--- src/rtl/foobar_pkg.sv ---
// Shared types for the foobar run sequencer: FSM states, stop causes and default widths.
package foobar_pkg;

    localparam int DEFAULT_COUNT_W = 8;

    typedef enum logic [2:0] {
        IDLE  = 3'd0,
        CLEAR = 3'd1,
        RUN   = 3'd2,
        DRAIN = 3'd3,
        DONE  = 3'd4
    } state_e;

    typedef enum logic [2:0] {
        CAUSE_NONE  = 3'd0,
        CAUSE_LEN   = 3'd1,
        CAUSE_FOO   = 3'd2,
        CAUSE_BAR   = 3'd3,
        CAUSE_ABORT = 3'd4
    } stop_cause_e;

endpackage

--- src/rtl/foobar_strobe_gen.sv ---
// Enable prescaler: load forces a strobe next cycle and restarts the phase; adv steps the
// phase and strobes every div+1 steps; neither input freezes the phase. Strobe is registered.
module foobar_strobe_gen (
    input  logic       clk,
    input  logic       rst,
    input  logic       load,
    input  logic       adv,
    input  logic [7:0] div,
    output logic       strobe
);

    logic [7:0] phase;

    always_ff @(posedge clk or negedge rst) begin
        if (!rst) begin
            phase  <= '0;
            strobe <= 1'b0;
        end else if (load) begin
            phase  <= '0;
            strobe <= 1'b1;
        end else if (adv) begin
            if (phase == div) begin
                phase  <= '0;
                strobe <= 1'b1;
            end else begin
                phase  <= phase + 8'd1;
                strobe <= 1'b0;
            end
        end else begin
            strobe <= 1'b0;
        end
    end

endmodule

--- src/rtl/foobar_run_ctrl.sv ---
// Run sequencer for foobar: clear, metered enable strobes, stop on length/target/abort; all outputs
// registered (one cycle after the deciding edge). Optional pause input under FOOBAR_RUN_CTRL_PAUSE_EN.
module foobar_run_ctrl
    import foobar_pkg::*;
#(
    parameter int TICK_W     = 16,
    parameter int COUNT_W    = DEFAULT_COUNT_W,
    parameter int CLR_CYCLES = 2
) (
    input  logic               clk,
    input  logic               rst,
    input  logic               start,
    input  logic               abort,
`ifdef FOOBAR_RUN_CTRL_PAUSE_EN
    input  logic               pause,
`endif
    input  logic [TICK_W-1:0]  run_len,
    input  logic [7:0]         en_div,
    input  logic [COUNT_W-1:0] foo_target,
    input  logic [COUNT_W-1:0] bar_target,
    input  logic [COUNT_W-1:0] count_foo,
    input  logic [COUNT_W-1:0] count_bar,
    output logic               foobar_en,
    output logic               foobar_clr,
    output logic               busy,
    output logic               done,
    output logic [2:0]         stop_cause
);

    localparam int CLR_W = (CLR_CYCLES > 1) ? $clog2(CLR_CYCLES) : 1;
    localparam logic [CLR_W-1:0] CLR_LAST = CLR_W'(CLR_CYCLES - 1);

    state_e             state, state_nxt;
    stop_cause_e        cause_q, cause_nxt;
    logic [TICK_W-1:0]  run_len_q;
    logic [TICK_W-1:0]  stb_cnt;
    logic [7:0]         en_div_q;
    logic [COUNT_W-1:0] foo_tgt_q;
    logic [COUNT_W-1:0] bar_tgt_q;
    logic [CLR_W-1:0]   clr_cnt;
    logic               pause_w;
    logic               foo_hit, bar_hit, len_hit;
    logic               stb_load, stb_adv;

`ifdef FOOBAR_RUN_CTRL_PAUSE_EN
    assign pause_w = pause;
`else
    assign pause_w = 1'b0;
`endif

    assign foo_hit = (foo_tgt_q != '0) && (count_foo >= foo_tgt_q);
    assign bar_hit = (bar_tgt_q != '0) && (count_bar >= bar_tgt_q);
    // foobar_en high in RUN marks a strobe this cycle; stb_cnt holds strobes before it
    assign len_hit = foobar_en && ((stb_cnt + TICK_W'(1)) == run_len_q);

    always_comb begin
        state_nxt = state;
        cause_nxt = cause_q;
        case (state)
            IDLE: begin
                if (start) begin
                    state_nxt = CLEAR;
                    cause_nxt = CAUSE_NONE;
                end
            end
            CLEAR: begin
                if (abort) begin
                    state_nxt = DONE;
                    cause_nxt = CAUSE_ABORT;
                end else if (clr_cnt == CLR_LAST) begin
                    if (run_len_q == '0) begin
                        state_nxt = DRAIN;
                        cause_nxt = CAUSE_LEN;
                    end else begin
                        state_nxt = RUN;
                    end
                end
            end
            RUN: begin
                if (abort) begin
                    state_nxt = DONE;
                    cause_nxt = CAUSE_ABORT;
                end else if (foo_hit) begin
                    state_nxt = DRAIN;
                    cause_nxt = CAUSE_FOO;
                end else if (bar_hit) begin
                    state_nxt = DRAIN;
                    cause_nxt = CAUSE_BAR;
                end else if (len_hit) begin
                    state_nxt = DRAIN;
                    cause_nxt = CAUSE_LEN;
                end
            end
            DRAIN: begin
                state_nxt = DONE;
                if (abort) begin
                    cause_nxt = CAUSE_ABORT;
                end
            end
            DONE:    state_nxt = IDLE;
            default: state_nxt = IDLE;
        endcase
    end

    assign stb_load = (state != RUN) && (state_nxt == RUN);
    assign stb_adv  = (state == RUN) && (state_nxt == RUN) && !pause_w;

    foobar_strobe_gen u_strobe_gen (
        .clk    (clk),
        .rst    (rst),
        .load   (stb_load),
        .adv    (stb_adv),
        .div    (en_div_q),
        .strobe (foobar_en)
    );

    always_ff @(posedge clk or negedge rst) begin
        if (!rst) begin
            state      <= IDLE;
            cause_q    <= CAUSE_NONE;
            run_len_q  <= '0;
            en_div_q   <= '0;
            foo_tgt_q  <= '0;
            bar_tgt_q  <= '0;
            stb_cnt    <= '0;
            clr_cnt    <= '0;
            busy       <= 1'b0;
            done       <= 1'b0;
            foobar_clr <= 1'b0;
        end else begin
            state      <= state_nxt;
            cause_q    <= cause_nxt;
            busy       <= (state_nxt != IDLE);
            done       <= (state_nxt == DONE);
            foobar_clr <= (state_nxt == CLEAR);
            clr_cnt    <= (state == CLEAR) ? clr_cnt + CLR_W'(1) : '0;
            if (state == IDLE) begin
                stb_cnt <= '0;
                if (start) begin
                    run_len_q <= run_len;
                    en_div_q  <= en_div;
                    foo_tgt_q <= foo_target;
                    bar_tgt_q <= bar_target;
                end
            end else if ((state == RUN) && foobar_en) begin
                stb_cnt <= stb_cnt + TICK_W'(1);
            end
        end
    end

    assign stop_cause = cause_q;

endmodule

--- config.mk ---
export PLATFORM = asap7
export DESIGN_NAME = foobar_run_ctrl
export DESIGN_NICKNAME = d
export VERILOG_FILES = /design/src/rtl/foobar_pkg.sv /design/src/rtl/foobar_strobe_gen.sv /design/src/rtl/foobar_run_ctrl.sv
export SDC_FILE = /design/constraint.sdc
export NUM_CORES = 1
export LEC_CHECK = 0
export BUFFER_PORTS_ARGS = -buffer_cell BUFx4_ASAP7_75t_R
export CAP_MARGIN = 30
export CORE_MARGIN = 1
export CORE_UTILIZATION = 60
export CORNER = WC
export CTS_BUF_LIST = BUFx4_ASAP7_75t_R
export CTS_CLUSTER_DIAMETER = 20
export DETAILED_ROUTE_END_ITERATION = 10
export MAX_ROUTING_LAYER = M5
export PLACE_DENSITY = 0.84
export REMOVE_ABC_BUFFERS = 1
export SETUP_SLACK_MARGIN = 40.0
export SYNTH_ARGS = -nofsm -noshare
export SYNTH_HDL_FRONTEND = slang
export SYNTH_SLANG_ARGS = --single-unit
--- constraint.sdc ---
# times in ps, capacitances in fF
create_clock -name clk -period 990 [get_ports clk]
set_input_delay 99 -clock clk [delete_from_list [all_inputs] [get_ports clk]]
set_output_delay 99 -clock clk [all_outputs]
set_load 1 [all_outputs]
==> results of run 1 <==
## logic make-up after synthesis
logic type	share of synthesized area [%]
other	0.06935
xor gates and xnor gates	8.946
and+or+nand+nor	21.41
buffers and inverters	4.947
adders and majority gates	0.6241
DFF	44.48
AOI/OAI and AO/OA	19.53
## per-stage QoR
stage / area [um^2] / std cells / worst slack [ps] / power [mW] / utilization [%]
floorplan: 64.39 / 469 / 102.1 / 0.2458 / -
global placement: 73.44 / 611 / 257.4 / 0.2652 / 72.03
detailed placement: 73.44 / 611 / 246.6 / 0.2673 / 72.03
CTS: 74.87 / 627 / 239.8 / 0.3066 / 73.43
global route: 74.87 / 627 / 218.5 / 0.3182 / 73.43
finish: 74.87 / 627 / 236.0 / 0.3065 / 73.43
## power by group through the flow
stage               registers (mW)  clock network, mW  logic [mW]
floorplan                    0.122                  0       0.124
global placement             0.126                  0       0.139
detailed placement           0.126                  0       0.141
CTS                          0.125             0.0403       0.141
global route                 0.128             0.0426       0.148
finish                       0.125             0.0398       0.141
## routing by layer
metal | part of all wire (%) | global-route usage [%]
M7 | 0 | -
M2 | 34 | 20.96
M5 | 5.0 | 4.118
M4 | 9.6 | 2.807
M3 | 51 | 19.80
M6 | 0 | -
## final timing paths
kind | end | slack [ps]
max | u_strobe_gen.phase[7] | 236
min | run_len_q[4] | 43
max reg2reg | u_strobe_gen.phase[7] | 236
min reg2reg | stop_cause[1] | 82
max in group asynchronous | en_div_q[7] | 856
min in group asynchronous | bar_tgt_q[5] | 52
## placed cells by master (no fill, tap or decap), types with 4 or more instances in the layout
cell type,count
AND3x1,4
XNOR2x2,23
OR4x2,4
AND2x2,15
OR5x1,4
OA21x2,12
TIEHIx1,74
OAI21x1,13
AND5x1,5
OA22x2,4
OR2x2,5
NOR2x1,43
OR4x1,7
AND4x1,12
DFFASRHQNx1,74
XOR2x2,10
NOR3x1,4
NAND2x1,13
BUFx4,76
INVx2,4
AO21x1,62
OR3x1,15
AOI21x1,7
INVx1,27
## layout make-up
class | instances | area [um^2] | area share [%]
multi-input combinational | 293 | 31.86 | 42.55
clock buffer | 10 | 1.021 | 1.363
sequential | 74 | 28.05 | 37.47
tie | 74 | 3.237 | 4.323
tap | 74 | 2.158 | 2.882
timing repair buffer | 68 | 6.896 | 9.211
inverter | 28 | 1.239 | 1.655
clock inverter | 6 | 0.4082 | 0.5453
## sequential cells by signal, indices dropped and copies added, names as in the netlist
name                 cells
run_len_q               16
stb_cnt                 16
bar_tgt_q                8
en_div_q                 8
foo_tgt_q                8
u_strobe_gen.phase       8
stop_cause               3
state                    2
busy                     1
clr_cnt                  1
done                     1
foobar_clr               1
u_strobe_gen.strobe      1
==> key figures, run 1 <==
Run status
  • Status: complete, no violations

Logic synthesis
  • Mean Syn Cell Area: between 0.15 and 0.2 um^2
  • Main flop type after synthesis: DFFASRHQNx1
  • Syn. warnings: 1
  • Leading area contributor after synthesis: DFFASRHQNx1
  • Mapped Cells: 417
  • Seq/Total Area, Yosys: between 40% and 50%
  • Most numerous cell in the Yosys netlist: DFFASRHQNx1
  • Post-synth ARST share: 100.0%
  • Yosys top cell area share: 44.48%
  • Synthesized area: 63.07 um^2
  • Synth area leaders: DFFASRHQNx1 44%, AO21x1 8.6%, NOR2x1 6.0%, XNOR2x2 5.8%, XOR2x2 2.5%
  • FF+latch count, synth: 74
  • Netlist cell types: 43
  • Commonest cells post-synth: 74 x DFFASRHQNx1, 62 x AO21x1, 43 x NOR2x1, 27 x INVx1, 23 x XNOR2x2

Power and ir drop
  • Pwr per Cell Area: ~4000 nW/um^2
  • Sw frac: between 30% and 40%
  • P_int: 195.0 uW
  • Reg power frac: roughly 40%
  • Combinational share of power: 46.2%
  • Psw: 110.9 uW
  • Clock network fraction of total power: 13.0%
  • Peak VDD IR: 0.001665 V
  • Leakage: 698.1 nW

Critical path
  • Instance count on the critical path: 9
  • CP Launch Type: register
  • Setup crit end kind: register
  • CP Max Fanout: 13
  • Crit-path cells: OR5x2 -> OR5x1 -> XNOR2x2 -> OR4x1 -> OR5x1 -> NAND3x2 -> INVx2 -> NOR3x1 -> AO21x1
  • Worst path slowest cell: DFFASRHQNx1
  • Reg2Reg Depth: 9
  • WP buf/inv: 1
  • CP Class: reg2reg
  • Critical Path RT: 1054 ps
  • Worst r2r src: stb_cnt[1]
  • Worst Path Arrival: 818 ps
  • Crit-path leading delay family: simple AND/OR/NAND/NOR gates
  • Largest stage delay, worst path: 133 ps
  • Cell mode on critical path: OR5x1
  • Origin of the worst setup path: stb_cnt[1]

Clock tree
  • CTS tree: built
  • # resized after CTS: 0
  • Clk buf depth: 2
  • Htree depth: 3
  • Root buf cell: BUFx4
  • Clk sinks: 74
  • Reg clk slew, reported paths: 36 ps
  • Clock Latency Late Sink: 93 ps
  • # hold bufs at CTS: 0
  • TritonCTS Buffers: 9
  • Setup Fix Bufs, Post-CTS: 0

STA
  • Hold_ws: 42.88 ps
  • Skew final: 7.208 ps
  • Unrepaired setup endpoints after global routing: false
  • Final period util: 76.16%
  • Setup TNS: 0 ps
  • FMAX: 1.326 GHz
  • Final hold vios: 0
  • Worst slew margin: 12.06%
  • Least-Margin Pin Slew: around 280 ps
  • Final setup vio count: 0
  • Slew Limit Fails: 0
  • Crit path time final: 754.0 ps

Worst hold path
  • Hold Path Class: in2reg
  • Hold depth: 2
  • Worst Hold Launch: run_len[4]

Die
  • CORE AREA: 102.0 um^2
  • Die Wd: 12.25 um
  • Row cnt: 37
  • Die footprint: between 150 and 200 um^2
  • Chip height: 12.25 um
  • Initial Util: 61.86%
  • I/O pins: 67

Flow run
  • Max cap viols: 0

Global routing
  • Gr usage total: 12.66%
  • Largest net degree at the start of global routing: 75
  • Vias in the first global route: 4105
  • First-pass GRT wire length: 1881 um
  • Grt total ovfl: 0

Layout
  • Share of layout cells above drive strength 1: 30.92%
  • Fillers: 516
  • # nets final: 608
  • Synth-to-layout area growth: 18.70%
  • Diode count: 0

Detailed routing
  • WL/cell: about 1.8 um
  • Drt first pass iters: 4
  • DR iter-0 viols: 106
  • Vias: ~4400
  • M2 WL: 385 um
  • Final WL: approximately 1100 um
  • Vias/cell: 7.002
  • M4 Routed Length: 108 um
  • Final antenna-violating net count: 0
  • WL M3: 579 um
  • Drc violations: 0

Placed design
  • Detailed placement HPWL: 862.5 um
  • I/O Buffers: 66
  • GP Congestion: 0.6160
Note: power is estimated with default switching activity, not from simulation.
==> run 2: changes to the inputs <==
Settings changed: CORE_UTILIZATION 60 to 54, PLACE_DENSITY 0.84 to 0.8.
Clock period 990 ps to 620 ps, I/O delays scaled along.
==> run 2 against run 1 <==
Effect of this change: the run now ends with setup timing unresolved; via count increased by 3.0%; combinational power increased by 63%; design area increased by 5.1%; sequential power increased by 60%; power increased by 61%; cell count increased by 7.5%; fmax increased by 17%; global-route usage decreased by 0.19 points; sequential share of layout area decreased by 1.8 points; first-iteration DRC count decreased by 10%; highest routed layer unchanged.
==> key figures, run 2 (synthesis results as in run 1) <==
Run status
  • Status: complete, but fails checks
  • Failing checks: setup timing

Critical path
  • Largest stage delay, worst path: 107 ps (-27 ps)
  • Worst R2R Setup Slack: -24 ps (-260 ps)
  • CP Launch Type: register
  • Worst r2r src: stb_cnt[0]
  • Worst path slowest cell: OR5x2
  • Setup crit end kind: register
  • Reg2Reg Depth: 9 (unchanged)
  • Critical Path RT: 688 ps (-366 ps)
  • WP buf/inv: 1 (unchanged)
  • RR Endpoint: u_strobe_gen.phase[1]
  • CP Max Fanout: 7 (-6)
  • CP Class: reg2reg
  • Worst Path Arrival: 712 ps (-106 ps)
  • Crit-path cells: OR5x2 -> OR5x1 -> XNOR2x2 -> OR4x1 -> OR5x1 -> BUFx6f -> AND5x2 -> XNOR2x2 -> AND2x2
  • Crit-path leading delay family: simple AND/OR/NAND/NOR gates

STA
  • Least-Margin Pin Slew: 227.9 ps (-53.50 ps)
  • Setup TNS: -126.6 ps (-126.6 ps)
  • FMAX: 1.553 GHz (+17%)
  • Unrepaired setup endpoints after global routing: true
  • Crit path time final: 644.0 ps (-110.0 ps)
  • Slew Limit Fails: 0 (unchanged)
  • Skew final: 6.998 ps (-0.2098 ps)
  • Worst slew margin: 28.78% (+17 points)
  • Final period util: 103.9% (+28 points)
  • Final setup vio count: 8 (+8)
  • Final hold vios: 0 (unchanged)
  • Setup ws final: -23.99 ps (-260.0 ps)

Die
  • Chip height: 12.81 um (+4.5%)
  • Die Wd: 12.81 um (+4.5%)
  • CORE AREA: 113.2 um^2 (+11%)
  • Row cnt: 39 (+5.4%)
  • Initial Util: 55.74% (-6.1 points)
  • I/O pins: 67 (unchanged)
  • Die footprint: 164.0 um^2 (+9.3%)

Detailed routing
  • M4 Routed Length: 92 um (-15%)
  • Drt first pass iters: 3 (-1)
  • Drc violations: 0 (unchanged)
  • M2 WL: 431 um (+12%)
  • Vias: 4520 (+3.0%)
  • Vias/cell: 6.706 (-4.2%)
  • WL/cell: 1.834 um (+1.8%)
  • DR iter-0 viols: 95 (-10%)
  • Final antenna-violating net count: 0 (unchanged)
  • Final WL: 1236 um (+9.5%)
  • WL M3: 661 um (+14%)

Layout
  • Commonest non-fill, non-tap cell in the layout: BUFx4
  • Top flop regs: run_len_q x16, stb_cnt x16
  • Commonest non-fill, non-tap cells in the layout: 76 x BUFx4, 74 x DFFASRHQNx1, 74 x TIEHIx1
  • Share of layout cells above drive strength 1: 36.07% (+5.2 points)
  • Synth-to-layout area growth: 24.80%
  • Diode count: 0 (unchanged)
  • # nets final: 652 (+7.2%)

Placed design
  • Detailed placement HPWL: 917.3 um (+6.4%)
  • I/O Buffers: 66 (unchanged)
  • GP Congestion: 0.5972 (-3.1%)

Clock tree
  • CTS tree: built
  • Clk sinks: 74 (unchanged)
  • Clk buf depth: 2 (unchanged)
  • Root buf cell: BUFx4
  • Htree depth: 3 (unchanged)
  • Reg clk slew, reported paths: 35 ps (about the same)
  • Clock Latency Late Sink: 93 ps (about the same)
  • TritonCTS Buffers: 9 (unchanged)

Power and ir drop
  • Total power: 494.5 uW (+61%)
  • Pwr per Cell Area: 6282 nW/um^2 (+53%)
  • Leakage: 779.8 nW (+12%)
  • Peak VDD IR: 0.003817 V (+130%)

Global routing
  • First-pass GRT wire length: 2029 um (+7.9%)
  • Vias in the first global route: 4370 (+6.5%)
  • Gr usage total: 12.47% (-0.19 points)
  • Grt total ovfl: 0 (unchanged)
  • Largest net degree at the start of global routing: 59 (-21%)

Flow run
  • Max cap viols: 0 (unchanged)

Worst hold path
  • Hold Path Class: in2async
## run 2: metrics by stage
stage	std cells	worst slack (ps)	hold WS [ps]	cell area, um^2	utilization [%]
after floorplan	469	-267.9	33.75	64.39	-
after global placement	646	-32.72	83.19	75.90	67.08
after detailed placement	646	-37.31	84.64	75.90	67.08
after CTS	670	-28.33	5.106	78.43	69.31
after global routing	674	-37.36	0.1583	78.72	69.57
final	674	-23.99	4.346	78.72	69.57
## run 2: timing repair
item | 4_1_cts | 5_1_grt
hold buffers | 0 | 3
pin swaps | 11 | 2
setup buffers | 8 | 1
resized for setup | 10 | 0
endpoints found under the setup margin | 12 | 13
endpoints found under the hold margin | 0 | 3
gates cloned | 1 | 0
## run 2: where the power goes
part | total, mW | switching [mW] | internal, mW
clock network | 0.0642 | 0.0388 | 0.0253
logic | 0.230 | 0.0957 | 0.134
registers | 0.200 | 0.0458 | 0.154
## run 2: worst max-delay path by stage
stage                     slack, ps                     to  depth (start not counted)  startpoint
after floorplan                -268  u_strobe_gen.phase[6]                          7    state[1]
after global placement          -33  u_strobe_gen.phase[1]                          9  stb_cnt[4]
after detailed placement        -37  u_strobe_gen.phase[1]                          9  stb_cnt[4]
after CTS                       -28  u_strobe_gen.phase[1]                          9  stb_cnt[2]
after global routing            -37  u_strobe_gen.phase[7]                         10  stb_cnt[0]
final                           -24  u_strobe_gen.phase[1]                          9  stb_cnt[0]
## run 2: layer usage
metal  track usage [%]  up-vias  part of all wire (%)
M5               3.712        0                   4.0
M2               20.74     2471                    35
M6                   -        0                     0
M3               20.28      256                    53
M7                   -        -                     0
M1                   -     1737                     -
M4               1.943       56                   7.4
## run 2: layout make-up
type                    count  area (um^2)
clock buffers              10        1.021
clock inverters             5       0.3791
fillers                   586        34.44
inverters                  28        1.268
multi-input cells         294        32.15
flip-flops and latches     74        28.05
well taps                  78        2.274
tie cells                  74        3.237
repair buffers            111        10.34
==> run 3: changes to the inputs <==
Settings changed: CORE_UTILIZATION 54 to 60, PLACE_DENSITY 0.8 to 0.84.
Clock period 620 ps to 680 ps, I/O delays scaled along.
==> run 3 against run 2 <==
Effect of this change: the run now ends clean; global-route usage is 0.67 points higher; sequential power is 9% lower; routed wire length is 4.4% lower; cell count is 3.6% lower; critical path type unchanged; largest cell class unchanged; largest power group unchanged.
==> key figures, run 3 (synthesis results as in run 1) <==
Run status
  • Status: complete, no violations

Global routing
  • Vias in the first global route: 4312 (-1.3%)
  • Largest net degree at the start of global routing: 54 (-8.5%)
  • Gr usage total: 13.14% (+0.67 points)
  • First-pass GRT wire length: 1961 um (-3.4%)
  • Grt total ovfl: 0 (unchanged)

Layout
  • # nets final: 631 (-3.2%)
  • Diode count: 0 (unchanged)
  • Final core occ: 75.32% (+5.8 points)
  • Commonest non-fill, non-tap cells in the layout: 78 x BUFx4, 74 x DFFASRHQNx1, 74 x TIEHIx1
  • Commonest non-fill, non-tap cell in the layout: BUFx4
  • Share of layout cells above drive strength 1: 34.03% (-2.0 points)
  • Top flop regs: run_len_q x16, stb_cnt x16
  • Synth-to-layout area growth: 21.75%
  • Non-filler cells, final: 650 (-3.6%)
  • Design area: 76.79 um^2 (-2.4%)

Placed design
  • Placed cells: 626 (-3.1%)
  • Placed instance area: 74.53 um^2 (-1.8%)
  • GP Congestion: 0.6258 (+4.8%)
  • Detailed placement HPWL: 893.3 um (-2.6%)
  • I/O Buffers: 66 (unchanged)

STA
  • Crit path time final: 673.5 ps (+29.54 ps)
  • Final setup vio count: 0 (-8)
  • Final hold vios: 0 (unchanged)
  • Worst slew margin: 29.37% (+0.59 points)
  • FMAX: 1.485 GHz (-4.4%)
  • Final period util: 99.05% (-4.8 points)
  • Skew final: 7.039 ps (+0.04070 ps)
  • Slew Limit Fails: 0 (unchanged)
  • Unrepaired setup endpoints after global routing: true
  • Least-Margin Pin Slew: 226.0 ps (-1.888 ps)
  • Hold_ws: 7.754 ps (+3.408 ps)

Clock tree
  • TritonCTS Buffers: 9 (unchanged)
  • Root buf cell: BUFx4
  • Reg clk slew, reported paths: 35 ps (about the same)
  • # hold bufs at CTS: 0 (unchanged)
  • CTS tree: built
  • Clk buf depth: 2 (unchanged)
  • Clk sinks: 74 (unchanged)
  • Clock Latency Late Sink: 92 ps (about the same)
  • Htree depth: 3 (unchanged)

Critical path
  • CP Class: reg2reg
  • Worst R2R Setup Slack: 6 ps (+30 ps)
  • Reg2Reg Depth: 9 (unchanged)
  • Setup crit end kind: register
  • RR Endpoint: u_strobe_gen.phase[1]
  • Critical Path RT: 749 ps (+60 ps)
  • Crit-path cells: OR5x2 -> BUFx3 -> OR3x1 -> XNOR2x2 -> OR4x1 -> OR5x2 -> AND5x1 -> XNOR2x2 -> AND2x2
  • Largest stage delay, worst path: 115 ps (+8 ps)
  • Worst path slowest cell: OR5x2
  • Worst Path Arrival: 742 ps (+30 ps)
  • CP Launch Type: register
  • CP Max Fanout: 7 (unchanged)
  • Worst r2r src: stb_cnt[0]

Detailed routing
  • Final WL: 1182 um (-4.4%)
  • WL M3: 630 um (-4.7%)
  • DR iter-0 viols: 94 (-1.1%)
  • Drc violations: 0 (unchanged)
  • WL/cell: 1.818 um (-0.84%)
  • Final antenna-violating net count: 0 (unchanged)
  • Drt first pass iters: 4 (+1)
  • Vias/cell: 6.868 (+2.4%)
  • Vias: 4464 (-1.2%)
  • M2 WL: 411 um (-4.6%)
  • M4 Routed Length: 91 um (-1.1%)

Die
  • Chip height: 12.25 um (-4.3%)
  • I/O pins: 67 (unchanged)
  • Row cnt: 37 (-5.1%)
  • CORE AREA: 102.0 um^2 (-9.9%)
  • Die footprint: 150.1 um^2 (-8.5%)
  • Die Wd: 12.25 um (-4.3%)
  • Initial Util: 61.86% (+6.1 points)

Power and ir drop
  • Pwr per Cell Area: 5853 nW/um^2 (-6.8%)
  • Peak VDD IR: 0.002216 V (-42%)
  • Leakage: 743.7 nW (-4.6%)

Worst hold path
  • Hold Path Class: in2async

Flow run
  • Max cap viols: 0 (unchanged)
==> run 3: changes by cell type in the layout (fill, tap and decap cells not counted), moves of 2 or more <==
cell and delta:
INVx4 -2, BUFx6f -2, BUFx3 -3, BUFx4 +2, OR5x1 -2, BUFx2 -16
==> run 3: worst max-delay path: cells and delay by family (launching register included) <==
kind	cells	cell delay [ps]
xor gates and xnor gates	2	87
buffers and inverters	1	41
DFF	1	96
and+or+nand+nor	6	424
==> run 3: cell type report <==
| type | instances | area [um^2] |
|---|---|---|
| multi-input combinational | 293 | 31.89 |
| tap | 74 | 2.158 |
| sequential | 74 | 28.05 |
| clock inverter | 4 | 0.2479 |
| clock buffer | 12 | 1.225 |
| inverter | 28 | 1.254 |
| fill | 525 | 25.17 |
| timing repair buffer | 91 | 8.733 |
| tie | 74 | 3.237 |
==> run 3: layer usage <==
metal,up-vias,share of wire [%],track usage (%)
M7,-,0,-
M3,263,53,21.78
M1,1691,-,-
M2,2458,35,21.17
M6,0,0,-
M5,0,4.1,3.261
M4,52,7.7,2.914
==> run 3: timing repair <==
item	4_1_cts	5_1_grt
resized for setup	4	3
pin swaps	3	8
endpoints found under the setup margin	9	9
setup buffers	5	3
==> run 3: report_power, final <==
| group | internal (mW) | switching [mW] | total [mW] |
|---|---|---|---|
| Combinational | 0.120 | 0.0857 | 0.207 |
| Sequential | 0.140 | 0.0421 | 0.183 |
| Clock | 0.0261 | 0.0340 | 0.0601 |
==> run 3: worst max path at each step <==
stage,end,start,cells past startpoint
after global placement,u_strobe_gen.phase[6],stb_cnt[4],9
after CTS,u_strobe_gen.phase[6],stb_cnt[0],10
after global routing,u_strobe_gen.phase[6],stb_cnt[0],10
after floorplan,u_strobe_gen.phase[6],state[1],7
after detailed placement,u_strobe_gen.phase[6],stb_cnt[4],9
final,u_strobe_gen.phase[1],stb_cnt[0],9
==> run 3: per-stage QoR <==
step | setup WS [ps] | setup TNS (ps) | total power, mW
6_report | 6.472 | 0 | 0.4495
5_1_grt | -2.766 | -5.448 | 0.4660
4_1_cts | 6.951 | 0 | 0.4486
3_5_place_dp | -18.63 | -47.24 | 0.3897
3_3_place_gp | -4.088 | -9.103 | 0.3856
2_1_floorplan | -207.9 | -1773 | 0.3576
